`src/rtl/dmem_pkg.sv`:
```
// Shared definitions for the data-memory arbiter.
//   DATA_W   : memory data width
//   ADDR_W   : memory word-address width (32 words)
//   MAX_WAIT : consecutive loader denials before the loader is forced a grant
//   owner_e  : owner of the memory port during the previous cycle
package dmem_pkg;

    localparam int DATA_W   = 32;
    localparam int ADDR_W   = 5;
    localparam int MAX_WAIT = 4;

    typedef enum logic [1:0] {
        IDLE  = 2'd0,
        OWN_P = 2'd1,
        OWN_L = 2'd2
    } owner_e;

endpackage

```
`src/rtl/dmem_starve_cnt.sv`:
```
// Loader anti-starvation counter.
// Counts consecutive cycles in which the loader requests and is refused.
// Once the count reaches MAX_WAIT the force flag is raised, and the next
// arbitration hands the memory to the loader.
//   clk     in  rising-edge clock
//   rst_n   in  synchronous, active-low reset
//   l_req   in  loader request
//   l_gnt   in  loader granted this cycle
//   force_l out loader must win the next contested cycle
module dmem_starve_cnt #(
    parameter int MAX_WAIT = dmem_pkg::MAX_WAIT
) (
    input  logic clk,
    input  logic rst_n,
    input  logic l_req,
    input  logic l_gnt,
    output logic force_l
);
    import dmem_pkg::*;

    localparam int                CNT_W   = $clog2(MAX_WAIT + 1);
    localparam logic [CNT_W-1:0]  CNT_MAX = CNT_W'(MAX_WAIT);

    logic [CNT_W-1:0] wait_cnt;

    // NOTE: state registers use non-blocking assignments so every flop
    // samples its inputs from before the edge, independent of block order.
    always_ff @(posedge clk) begin
        if (!rst_n) begin
            wait_cnt <= '0;
        end else if (!l_req || l_gnt) begin
            wait_cnt <= '0;
        end else if (wait_cnt != CNT_MAX) begin
            wait_cnt <= wait_cnt + CNT_W'(1);
        end
    end

    assign force_l = (wait_cnt == CNT_MAX);

endmodule

```
`src/rtl/dmem_arbiter.sv`:
```
// Arbiter sharing one single-port 32x32 data memory between the pipeline MEM
// stage (port P, normally wins) and a program/data loader (port L). One access
// per cycle; the loser is held and the pipeline is stalled when it loses.
// The loader is guaranteed a slot after MAX_WAIT consecutive denials.
//   clk, rst_n                      clock, synchronous active-low reset
//   p_req/p_we/p_addr/p_wdata       pipeline request (in)
//   p_stall                         pipeline requested but not granted (comb)
//   p_rvalid/p_rdata                pipeline read response, 1-cycle latency
//   l_req/l_we/l_addr/l_wdata       loader request, held until l_gnt (in)
//   l_gnt                           loader accepted this cycle (comb)
//   l_rvalid/l_rdata                loader read response, 1-cycle latency
//   mem_wr_en/mem_rd_en/mem_addr/mem_wdata  to the memory
//   mem_rdata                       from the memory (combinational read)
module dmem_arbiter #(
    parameter int DATA_W   = dmem_pkg::DATA_W,
    parameter int ADDR_W   = dmem_pkg::ADDR_W,
    parameter int MAX_WAIT = dmem_pkg::MAX_WAIT
) (
    input  logic              clk,
    input  logic              rst_n,
    input  logic              p_req,
    input  logic              p_we,
    input  logic [ADDR_W-1:0] p_addr,
    input  logic [DATA_W-1:0] p_wdata,
    output logic              p_stall,
    output logic              p_rvalid,
    output logic [DATA_W-1:0] p_rdata,
    input  logic              l_req,
    input  logic              l_we,
    input  logic [ADDR_W-1:0] l_addr,
    input  logic [DATA_W-1:0] l_wdata,
    output logic              l_gnt,
    output logic              l_rvalid,
    output logic [DATA_W-1:0] l_rdata,
    output logic              mem_wr_en,
    output logic              mem_rd_en,
    output logic [ADDR_W-1:0] mem_addr,
    output logic [DATA_W-1:0] mem_wdata,
    input  logic [DATA_W-1:0] mem_rdata
);
    import dmem_pkg::*;

    owner_e state, next_state;
    logic   p_gnt;
    logic   force_l;
    logic   last_rd;   // previous cycle's granted access was a read

    dmem_starve_cnt #(.MAX_WAIT(MAX_WAIT)) u_starve_cnt (
        .clk     (clk),
        .rst_n   (rst_n),
        .l_req   (l_req),
        .l_gnt   (l_gnt),
        .force_l (force_l)
    );

    // Grant, next owner and memory port mux. Holding rst_n low masks every
    // grant, which also suppresses a write that would otherwise commit at
    // the reset edge.
    // NOTE: every output of this block is given a default first, so no path
    // leaves a signal unassigned and no latch is inferred.
    always_comb begin
        p_gnt      = 1'b0;
        l_gnt      = 1'b0;
        next_state = IDLE;
        mem_wr_en  = 1'b0;
        mem_rd_en  = 1'b0;
        mem_addr   = '0;
        mem_wdata  = '0;

        if (rst_n) begin
            if (l_req && (!p_req || force_l)) begin
                l_gnt = 1'b1;
            end else if (p_req) begin
                p_gnt = 1'b1;
            end
        end

        if (p_gnt) begin
            next_state = OWN_P;
            mem_wr_en  = p_we;
            mem_rd_en  = !p_we;
            mem_addr   = p_addr;
            mem_wdata  = p_wdata;
        end else if (l_gnt) begin
            next_state = OWN_L;
            mem_wr_en  = l_we;
            mem_rd_en  = !l_we;
            mem_addr   = l_addr;
            mem_wdata  = l_wdata;
        end
    end

    assign p_stall = rst_n && p_req && !p_gnt;

    // Owner register plus read-response capture. The read data registers are
    // only loaded by a read on their own port, so they hold between reads.
    always_ff @(posedge clk) begin
        if (!rst_n) begin
            state   <= IDLE;
            last_rd <= 1'b0;
            p_rdata <= '0;
            l_rdata <= '0;
        end else begin
            state   <= next_state;
            last_rd <= mem_rd_en;
            if (p_gnt && !p_we) begin
                p_rdata <= mem_rdata;
            end
            if (l_gnt && !l_we) begin
                l_rdata <= mem_rdata;
            end
        end
    end

    // A response is valid for the single cycle after a granted read; the
    // owner register tells which port it belongs to.
    assign p_rvalid = (state == OWN_P) && last_rd;
    assign l_rvalid = (state == OWN_L) && last_rd;

endmodule
```
`config.mk`:
```
export PLATFORM = ihp-sg13g2
export DESIGN_NAME = dmem_arbiter
export DESIGN_NICKNAME = d
export VERILOG_FILES = /design/src/rtl/dmem_pkg.sv /design/src/rtl/dmem_starve_cnt.sv /design/src/rtl/dmem_arbiter.sv
export SDC_FILE = /design/constraint.sdc
export NUM_CORES = 1
export LEC_CHECK = 0
export BUFFER_PORTS_ARGS = -buffer_cell sg13g2_buf_2
export CAP_MARGIN = 0
export CORE_MARGIN = 20
export CORE_UTILIZATION = 50
export DETAILED_ROUTE_END_ITERATION = 8
export PLACE_DENSITY_LB_ADDON = 0.1
export SLEW_MARGIN = 15
export SYNTH_ARGS = -nofsm -noshare
export SYNTH_HDL_FRONTEND = slang
export SYNTH_SLANG_ARGS = --single-unit
```
`constraint.sdc`:
```
create_clock -name clk -period 1.8 [get_ports clk]
set_input_delay 0.36 -clock clk [delete_from_list [all_inputs] [get_ports clk]]
set_output_delay 0.36 -clock clk [all_outputs]
set_load 0.01 [all_outputs]
```
# Yosys cells after proc, flatten, opt, wreduce, memory -nomap -nowiden
# Cells that the tools add are included.
dict set report op_classes {
  eq_ne 4
  bitwise_logic 1
  mux 15
  reduce_logical 16
  n_addsub 1
}
# op count
set op_table {}
lappend op_table {{2-to-1 mux 32 bit} 2}
lappend op_table {{2-to-1 mux 1 bit} 10}
lappend op_table {{2-to-1 mux 5 bit} 2}
lappend op_table {{logical AND 1 bit} 7}
lappend op_table {{zero test 1 bit} 5}
lappend op_table {{OR reduction 2 bit} 2}
lappend op_table {{adder 3 x 1 -> 3 bit, second input constant} 1}
lappend op_table {{== test 3 bit, second input constant} 1}
lappend op_table {{inequality test 3 bit, second input constant} 1}
lappend op_table {{== test 2 x 1 -> 1 bit, second input constant} 1}
lappend op_table {{== test 2 bit, second input constant} 1}
lappend op_table {{logical OR 1 bit} 2}
lappend op_table {{2-to-1 mux 2 bit} 1}
lappend op_table {{NOT 1 bit} 1}
dict set report word_totals {
  input_bits 112
  elab_cells 43
  output_inout_bits 107
  regBits 70
}

# Depth between registers and ports, before layout
# Gate-level depths: netlist (run 1).
dict set report depth {
  depth_word 7
  mapped_depth 8
}

# By module
# Synthesis (run 1) repeated with hierarchy kept, for this count alone.
dict set report unflattened {
  cells_unflattened 369
  area_unflattened_um2 6620.7
}
# module n_inst area_each_um2 cells_each
set by_module_without_submodules {}
lappend by_module_without_submodules {dmem_arbiter 1 6364.9 355}
lappend by_module_without_submodules {dmem_starve_cnt 1 255.8 14}

# Worst setup path after synthesis (run 1)
# Ideal clock, no wire load.
dict set report synth_path {
  path_kind {input to output}
  start {input port l_req}
  end {output port mem_wdata[12]}
  t_arrival_ns 1.016
  required_time_ns 1.440
  path_slack_ns 0.424
  path_stages 7
  cell_sequence {buf_2 nor2b_1 a21oi_1 buf_2 buf_2 nand2_1 o21ai_1}
}
dict set report synth_via {
  elab_chain_len 5
}
# element line_no
set synth_rtl {}
lappend synth_rtl {{start: declaration} dmem_arbiter.sv:28} ;# input logic l_req,
lappend synth_rtl {{logical AND 1 bit *} dmem_arbiter.sv:71} ;# if (l_req && (!p_req || force_l)) begin
lappend synth_rtl {{2-to-1 mux 1 bit} dmem_arbiter.sv:71}
lappend synth_rtl {{2-to-1 mux 1 bit} dmem_arbiter.sv:70} ;# if (rst_n) begin
lappend synth_rtl {{2-to-1 mux 32 bit} dmem_arbiter.sv:84} ;# end else if (l_gnt) begin
lappend synth_rtl {{2-to-1 mux 32 bit *} dmem_arbiter.sv:78} ;# if (p_gnt) begin
lappend synth_rtl {{end: declaration} dmem_arbiter.sv:38} ;# output logic [DATA_W-1:0] mem_wdata,
# Mark *: on every way between the ends. The rest lies on a longest branch, timed or not.

# Final worst setup path (run 1)
dict set report layout_path {
  start {register u_starve_cnt.wait_cnt[1]}
  end {output port mem_addr[0]}
}
dict set report layout_via {
  elab_chain_len 7
}
# element line_no
set layout_rtl {}
lappend layout_rtl {{start: declaration} dmem_starve_cnt.sv:24} ;# logic [CNT_W-1:0] wait_cnt;
lappend layout_rtl {{start signal: assignment} dmem_starve_cnt.sv:34} ;# wait_cnt <= wait_cnt + CNT_W'(1);
lappend layout_rtl {{== test 3 bit *} dmem_starve_cnt.sv:38} ;# assign force_l = (wait_cnt == CNT_MAX);
lappend layout_rtl {{logical OR 1 bit *} dmem_arbiter.sv:71}
lappend layout_rtl {{logical AND 1 bit *} dmem_arbiter.sv:71}
lappend layout_rtl {{2-to-1 mux 1 bit} dmem_arbiter.sv:71}
lappend layout_rtl {{2-to-1 mux 1 bit} dmem_arbiter.sv:70}
lappend layout_rtl {{2-to-1 mux 5 bit} dmem_arbiter.sv:84}
lappend layout_rtl {{2-to-1 mux 5 bit *} dmem_arbiter.sv:78}
lappend layout_rtl {{end: declaration} dmem_arbiter.sv:37} ;# output logic [ADDR_W-1:0] mem_addr,
# Marked as above.

==> results of run 1 <==
## per-layer routing
metal   vias to the layer above  share of wire (%)
Metal1                     2000                  -
Metal2                     1689                 53
Metal3                       96                 44
Metal4                        2                2.6
Metal5                        -              0.027
## placed cells by master (no fill, tap or decap), types with 2 or more instances in the layout
master / n
nor2_1: 3
buf_8: 17
a21oi_1: 2
nor3_1: 3
tiehi: 70
o21ai_1: 73
dfrbpq_1: 69
buf_1: 46
a21o_1: 34
nor2b_1: 3
buf_4: 4
inv_1: 53
nand3_1: 2
nand2_1: 104
buf_2: 224
and4_1: 32
## sequential cells by signal (all words and copies together), names as in the netlist
signal	count
last_rd	1
l_rdata	32
state	2
u_starve_cnt.wait_cnt	3
p_rdata	32
## final cells by class
type | count | area, um2 | share of cell area [%]
sequential | 70 | 3430 | 35.8
multi-input combinational | 261 | 2500 | 26.0
timing repair buffer | 275 | 2480 | 25.8
tie | 70 | 508 | 5.29
clock buffer | 17 | 392 | 4.08
inverter | 43 | 234 | 2.44
clock inverter | 10 | 54.4 | 0.567
## how the worst min path moves through the flow
stage	startpoint	end	slack (ns)	cells past startpoint
6_report	mem_rdata[11]	p_rdata[11]	0.20	3
5_1_grt	mem_rdata[16]	p_rdata[16]	0.18	3
4_1_cts	mem_rdata[11]	p_rdata[11]	0.19	3
3_5_place_dp	p_rdata[2]	p_rdata[2]	0.29	2
3_3_place_gp	p_rdata[19]	p_rdata[19]	0.28	2
2_1_floorplan	p_rdata[0]	p_rdata[0]	0.30	2
## power breakdown
| group | switching [mW] | internal (mW) |
|---|---|---|
| combinational | 0.213 | 0.183 |
| sequential | 0.0225 | 2.19 |
| clock | 0.435 | 0.685 |
## worst reg2reg max path, delay by kind of cell, from the launching register on
kind	cells	stage delay [ns]
buffers and inverters	3	0.57
AND/OR/NAND/NOR	2	0.31
flip-flops	1	0.20
AO/OA/AOI/OAI	2	0.19
## stage by stage
step / area (um2) / worst slack [ns] / utilization [%]
floorplan: 6970 / 0.424 / -
global placement: 9010 / 0.250 / 72.5
detailed placement: 9020 / -0.0249 / 72.7
CTS: 9490 / 0.0129 / 76.4
global route: 9600 / -0.00289 / 77.3
finish: 9600 / 0.0847 / 77.3
## cells by family (layout without fill, tap and decap cells)
logic type | Yosys count | count (layout)
XOR/XNOR | 1 | 1
other | 1 | 70
AO/OA/AOI/OAI | 109 | 109
multiplexers | 1 | 1
buffers and inverters | 78 | 345
flip-flops | 70 | 70
AND/OR/NAND/NOR | 150 | 150
## what timing repair did
action / 4_1_cts / 5_1_grt
endpoints found under the setup margin: 37 / 34
setup buffers: 2 / 5
gates resized for setup: 4 / 13
pin swaps: 2 / 3
hold buffers: 0 / 0
==> impl_metrics.yaml, run 1 <==
timing:
  tns_ns: 0
  drv_fanout: 1
  hold_ws_ns: 0.200
  rsz0062_at_grt: "yes"
  setup_viol_count_final: 0
  skew_ns: 0.00438
  period_share_pct: 95.3
  fmax_ghz: 0.583
  hold_viol: 0
  maxSlewViolCount: 0
  period_minus_slack_ns: 1.72
  worst_pin_slew_ns: 0.355
  maxSlewHeadroom_pct: 85.8
critical_path:
  crit_cells: 8
  critPathRequiredTime_ns: 1.44
  cp_max_fo: 5
  arrival_ns: 1.36
  cp-start-kind: "flop"
  rr_worst_depth: 7
  critPathBufInv: 4
  endpoint: "mem_addr[0]"
  r2r_slack_ns: 0.41
  critical-path-max-stage-delay_ns: 0.20
  crit_chain: "nand2b_2, o21ai_1, nand3_1, buf_2, buf_8, buf_1, o21ai_1, buf_2"
  r2r-end: "l_rdata[2]"
  critPathKind: "flop to primary output"
  rr_startpoint: "u_starve_cnt.wait_cnt[1]"
  crit_slowest_cell: "dfrbpq_2"
  cp-end-kind: "primary output"
  crit_start: "u_starve_cnt.wait_cnt[1]"
  cp_top_family: "buffers and inverters"
floorplan:
  core_um2: 12400
  die_area_um2: 23600
  die_width_um: 154
  io_pins: 219
  n_tap_cell: 0
  rows: 29
  initial_core_util_pct: 52.1
  fp.dieH_um: 154
status:
  status: "finished with violations"
  violations: "max-fanout violations"
placement:
  io_buffers: 218
  gp_congestion: 0.666
  dp_cells: 713
  dp_hpwl_um: 15500
clocking:
  cts_buffers: 17
  clk_latency_ns: 0.32
  clock_path_buffers: 2
  ctsHtreeMaxLevel: 4
  cts_tree: "done"
  cts_num_sinks: 70
  root_buffer: "buf_4"
  cts.clk_slew.worst_paths_ns: 0.03
yosys:
  synthTopCellsByCount: "nand2_1 (104), o21ai_1 (73), dfrbpq_1 (70), inv_1 (43), a21o_1 (34)"
  synth-xor-area-share_pct: 0.224
  ys_types: 20
  syn_inst: 410
  ys_seq_area_share_pct: 53.0
  synth_top_area_share_pct: 53.0
  synth-simple-area-share_pct: 20.8
  synth_area_leaders: "dfrbpq_1 (53%), nand2_1 (12%), o21ai_1 (10%)"
  ys.warnings.count: 1
  syn_avg_cell_area_um2: 15.8
  synth_compound_area_share_pct: 17.2
  synth_comb_area_leader: "simple AND/OR/NAND/NOR gates"
  ys.flop_type: "dfrbpq_1"
  synth_area_um2: 6470
  synth_most_common_cell: "nand2_1"
  synthMuxAreaShare_pct: 0.280
  ys_ff_latch: 70
  synth_top_area_cell: "dfrbpq_1"
drt:
  wl_metal4_um: 491
  drt_iter0_drc: 166
  wire_per_inst_um: 24.9
  drc_errors: 0
  num_vias: 3787
  wl_metal3_um: 8230
  firstDrtPassIters: 4
  wl_metal2_um: 9870
  routed_wl_um: 18600
  antenna_left: 0
  via_per_inst: 5.08
final_layout:
  fillers: 565
  synthToLayoutAreaGrowth_pct: 48.2
  stdcell_count: 746
  fin_nets: 850
  n_antenna_cell: 0
  drive_gt1_share_pct: 33.2
global_routing:
  grt_overflow: 0
  grt-busiest-layer: "Metal2"
  grt_pass1_wl_um: 27500
  antenna_found_initial: 0
  use_metal4_pct: 0.116
  metal3_usage_pct: 16.4
  grt_pass1_vias: 3864
  metal2_usage_pct: 26.8
  grt_start_max_net_pins: 17
  track_usage_pct: 10.5
power_and_ir_drop:
  vdd_drop_max_mv: 11.4
  powerDensity_nw_per_um2: 389
  p_leak_nw: 241
  finalPower_mw: 3.73
worst_hold_path:
  hold_path.class: "input pin to flop"
flow_run:
  max-cap-violations: 0
No activity file was read; power rests on OpenSTA's default activity.
==> run 2: changes to the inputs <==
--- a/config.mk
+++ b/config.mk
@@ -7,6 +7,7 @@
 export LEC_CHECK = 0
 export BUFFER_PORTS_ARGS = -buffer_cell sg13g2_buf_2
 export CAP_MARGIN = 0
+export CORE_ASPECT_RATIO = 2
 export CORE_MARGIN = 20
 export CORE_UTILIZATION = 50
 export DETAILED_ROUTE_END_ITERATION = 8
==> run 2 against run 1 <==
The flow still finishes with violations (max-fanout violations). Sequential share of layout area fell by 1.2 points. Combinational power hardly changed. Critical path type unchanged. Clock skew is 0.00095 ns lower. Count of clock-buffer cells in the layout unchanged. Largest power group unchanged. Cell area increased by 3.5%.
==> impl_metrics.yaml, run 2 (synthesis results as in run 1) <==
status:
  status: "finished with violations"
  violations: "max-fanout violations"
drt:
  routed_wl_um: 19400
  firstDrtPassIters: 4
  wl_metal2_um: 9790
  num_vias: 3886
  wl_metal3_um: 8530
  wl_metal4_um: 1100
  drc_errors: 0
  antenna_left: 0
  drt_iter0_drc: 241
  wire_per_inst_um: 25.9
  via_per_inst: 5.17
final_layout:
  reg_top3: "l_rdata x32, p_rdata x32, u_starve_cnt.wait_cnt x3"
  multi_input_area_um2: 2500
  fin_util_pct: 80.0
  seqCellArea_um2: 3430
  n_antenna_cell: 0
  final_common_cell: "buf_2"
  final_cell_mix: "buf_2 (232), nand2_1 (104), o21ai_1 (73)"
  drive_gt1_share_pct: 33.6
  fin_nets: 855
  synthToLayoutAreaGrowth_pct: 53.5
  final_cell_area_um2: 9940
  fillers: 522
global_routing:
  grt_pass1_wl_um: 27900
  grt_start_max_net_pins: 17
  grt_pass1_vias: 3823
  antenna_found_initial: 0
  track_usage_pct: 11.0
  grt_overflow: 0
clocking:
  ctsHtreeMaxLevel: 4
  cts_buffers: 17
  root_buffer: "buf_8"
  cts_hold_buf: 0
  cts.clk_slew.worst_paths_ns: 0.03
  cts_num_sinks: 70
  cts_tree: "done"
  clk_latency_ns: 0.29
  clock_path_buffers: 2
placement:
  io_buffers: 218
  placed_area_um2: 9060
  dp_hpwl_um: 16300
  gp_congestion: 0.719
critical_path:
  cp-end-kind: "primary output"
  cp_max_fo: 6
  r2r_slack_ns: 0.44
  arrival_ns: 1.33
  critical-path-max-stage-delay_ns: 0.19
  cp-start-kind: "flop"
  critPathKind: "flop to primary output"
  crit_slowest_cell: "dfrbpq_2"
  critPathRequiredTime_ns: 1.44
  crit_chain: "nand2b_2, o21ai_1, nand3_1, buf_2, buf_1, buf_1, o21ai_1, buf_2"
floorplan:
  initial_core_util_pct: 52.1
  n_tap_cell: 0
  core_um2: 12400
  die_width_um: 120
  fp.dieH_um: 201
  die_area_um2: 24200
  rows: 41
  io_pins: 219
timing:
  maxSlewViolCount: 0
  period_minus_slack_ns: 1.69
  drv_fanout: 1
  rsz0062_at_grt: "no"
  period_share_pct: 93.9
  worst_pin_slew_ns: 0.312
  setup_viol_count_final: 0
  fmax_ghz: 0.591
  tns_ns: 0
  maxSlewHeadroom_pct: 87.6
  skew_ns: 0.00343
  hold_viol: 0
power_and_ir_drop:
  p_leak_nw: 233
  powerDensity_nw_per_um2: 452
  vdd_drop_max_mv: 3.66
worst_hold_path:
  hold_path.class: "input pin to flop"
flow_run:
  max-cap-violations: 0
-- run 2: routing by layer --
layer	vias up	part of all wire, %	GRT usage [%]
Metal2	1706	50	27.9
Metal4	2	5.7	1.42
Metal3	152	44	16.4
Metal1	2026	-	-
Metal5	-	0.0051	0
-- run 2: cell type report --
class	count	share of cell area [%]
Sequential cell	70	34.5
Multi-Input combinational cell	261	25.1
Timing Repair Buffer	280	24.8
Clock buffer	17	7.54
Tie cell	70	5.11
Inverter	43	2.36
Clock inverter	10	0.548
-- run 2: worst paths after layout --
check,start,endpoint,depth (start not counted)
worst max-delay path,u_starve_cnt.wait_cnt[1],mem_wdata[21],8
worst min-delay path,mem_rdata[16],p_rdata[16],3
worst max register to register,u_starve_cnt.wait_cnt[1],l_rdata[16],7
worst min register to register,p_rdata[22],p_rdata[22],2
-- run 2: per-stage QoR --
step	instances	setup WS, ns	hold WS (ns)	power [mW]
finish	751	0.109	0.234	4.49
global route	751	0.0190	0.221	4.63
CTS	745	0.00470	0.214	4.51
detailed placement	717	0.137	0.287	2.62
global placement	717	0.237	0.281	2.61
floorplan	479	0.424	0.297	2.40
-- run 2: critical path, delay by kind of cell, from the launching register on --
kind                   cells  cell delay (ns)
buffers and inverters      4             0.39
AO/OA/AOI/OAI              2             0.22
flip-flops                 1             0.19
AND/OR/NAND/NOR            2             0.24
-- run 2: repair_timing --
item                                    in CTS  in global routing
pin swaps                                    1                  4
resized for setup                            1                  7
setup buffers                                1                  6
endpoints found under the setup margin      33                 31
-- run 2: power breakdown --
group          switching (mW)  internal [mW]
clock network           0.533           1.34
logic                   0.216          0.181
registers              0.0239           2.20
total                   0.773           3.72
==> run 3: changes to the inputs <==
--- a/config.mk
+++ b/config.mk
@@ -11,7 +11,8 @@
 export CORE_MARGIN = 20
 export CORE_UTILIZATION = 50
 export DETAILED_ROUTE_END_ITERATION = 8
-export PLACE_DENSITY_LB_ADDON = 0.1
+export PLACE_DENSITY_LB_ADDON = 0.3
+export SKIP_LAST_GASP = 1
 export SLEW_MARGIN = 15
 export SYNTH_ARGS = -nofsm -noshare
 export SYNTH_HDL_FRONTEND = slang
==> run 3 against run 2 <==
The run still ends with max-fanout violations unresolved. Worst setup slack worse by 0.021 ns. Sequential share of layout area about the same. Largest power group unchanged. Fmax down 1.2%. Combinational power barely moved. Global-route usage fell by 0.13 points. Non-clock buffer count down 7. Via count shrank 3.2%. Routed wire length shrank 2.9%.
==> impl_metrics.yaml, run 3 (synthesis results as in run 1) <==
drt:
  wl_metal4_um: 1030
  drt_iter0_drc: 181
  firstDrtPassIters: 4
  wl_metal3_um: 8370
  via_per_inst: 5.06
  num_vias: 3763
  antenna_left: 0
  wire_per_inst_um: 25.3
  drc_errors: 0
  wl_metal2_um: 9460
  routed_wl_um: 18900
critical_path:
  cp_top_family: "buffers and inverters"
  critPathRequiredTime_ns: 1.44
  arrival_ns: 1.35
  cp-start-kind: "flop"
  critPathBufInv: 3
  crit_chain: "nand2b_2, o21ai_1, nand3_1, buf_4, buf_2, o21ai_1, buf_2"
  critPathKind: "flop to primary output"
  crit_slowest_cell: "dfrbpq_2"
  cp_max_fo: 8
  cp-end-kind: "primary output"
  critical-path-max-stage-delay_ns: 0.20
final_layout:
  final_cell_mix: "buf_2 (222), nand2_1 (104), o21ai_1 (73)"
  fillers: 509
  n_antenna_cell: 0
  reg_top3: "l_rdata x32, p_rdata x32, u_starve_cnt.wait_cnt x3"
  drive_gt1_share_pct: 33.5
  final_common_cell: "buf_2"
  fin_nets: 848
  synthToLayoutAreaGrowth_pct: 53.6
  stdcell_count: 744
status:
  status: "finished with violations"
  violations: "max-fanout violations"
global_routing:
  grt_start_max_net_pins: 17
  grt_overflow: 0
  grt_pass1_vias: 3786
  antenna_found_initial: 0
  track_usage_pct: 10.9
  grt_pass1_wl_um: 27700
timing:
  setup_viol_count_final: 0
  maxSlewHeadroom_pct: 86.0
  period_minus_slack_ns: 1.71
  hold_ws_ns: 0.235
  skew_ns: 0.00485
  period_share_pct: 95.1
  maxSlewViolCount: 0
  drv_fanout: 1
  worst_pin_slew_ns: 0.352
  rsz0062_at_grt: "no"
  fmax_ghz: 0.584
  tns_ns: 0
  hold_viol: 0
power_and_ir_drop:
  p_leak_nw: 236
  finalPower_mw: 4.50
  vdd_drop_max_mv: 4.12
  powerDensity_nw_per_um2: 452
placement:
  dp_hpwl_um: 16200
  dp_cells: 711
  gp_congestion: 0.666
  io_buffers: 218
clocking:
  root_buffer: "buf_8"
  ctsHtreeMaxLevel: 4
  clk_latency_ns: 0.29
  cts_buffers: 17
  cts_num_sinks: 70
  cts.clk_slew.worst_paths_ns: 0.03
  clock_path_buffers: 2
  cts_hold_buf: 0
  cts_tree: "done"
floorplan:
  die_area_um2: 24200
  io_pins: 219
  initial_core_util_pct: 52.1
  die_width_um: 120
  core_um2: 12400
  n_tap_cell: 0
  fp.dieH_um: 201
  rows: 41
worst_hold_path:
  hold_path.class: "input pin to flop"
flow_run:
  max-cap-violations: 0
[run 3: cell count changes in the layout (fill, tap and decap cells not counted)]
cell | before | now
buf_8 | 1 | 4
buf_2 | 232 | 222
a21oi_2 | 0 | 1
buf_4 | 1 | 4
buf_1 | 47 | 44
a21oi_1 | 2 | 1
[run 3: worst paths after layout]
path                                          startpoint            end  slack [ns]  cells past startpoint
worst max-delay path            u_starve_cnt.wait_cnt[1]  mem_wdata[27]        0.09                      7
worst min-delay path                       mem_rdata[16]    p_rdata[16]        0.23                      3
worst max register to register  u_starve_cnt.wait_cnt[1]    l_rdata[11]        0.17                      9
worst min register to register               p_rdata[16]    p_rdata[16]        0.29                      2
[run 3: worst min-delay path, stage by stage]
cell and delay [ns]:
buf_2 0.06, nand2_1 0.03, o21ai_1 0.04
[run 3: cell type report]
| type | instances | area [um2] | share of cell area, % |
|---|---|---|---|
| Sequential cell | 70 | 3430 | 34.5 |
| Multi-Input combinational cell | 261 | 2500 | 25.2 |
| Timing Repair Buffer | 273 | 2460 | 24.8 |
| Clock buffer | 17 | 749 | 7.54 |
| Tie cell | 70 | 508 | 5.11 |
| Inverter | 43 | 234 | 2.35 |
| Clock inverter | 10 | 54.4 | 0.547 |
[run 3: metrics by stage]
| step | worst slack [ns] | util (%) | cell area [um2] |
|---|---|---|---|
| 3_5_place_dp | 0.101 | 72.9 | 9060 |
| 6_report | 0.0883 | 80.0 | 9940 |
| 5_1_grt | 0.00328 | 80.0 | 9940 |
| 2_1_floorplan | 0.424 | - | 6970 |
| 4_1_cts | -0.0207 | 79.5 | 9870 |
| 3_3_place_gp | 0.200 | 72.9 | 9060 |
[run 3: report_power, final]
| group | internal, mW | switching (mW) |
|---|---|---|
| logic | 0.184 | 0.215 |
| registers | 2.20 | 0.0229 |
| clock network | 1.34 | 0.537 |
| total | 3.72 | 0.774 |
[run 3: routing by layer]
layer	global-route usage (%)	up-vias	part of all wire, %
Metal1	-	2009	-
Metal2	27.5	1620	50
Metal3	16.3	134	44
Metal4	1.32	0	5.4
Metal5	0	-	0
[run 3: timing repair]
action,in CTS,in global routing
gates resized for setup,2,9
endpoints found under the setup margin,31,29
pin swaps,1,3
setup buffers,1,5
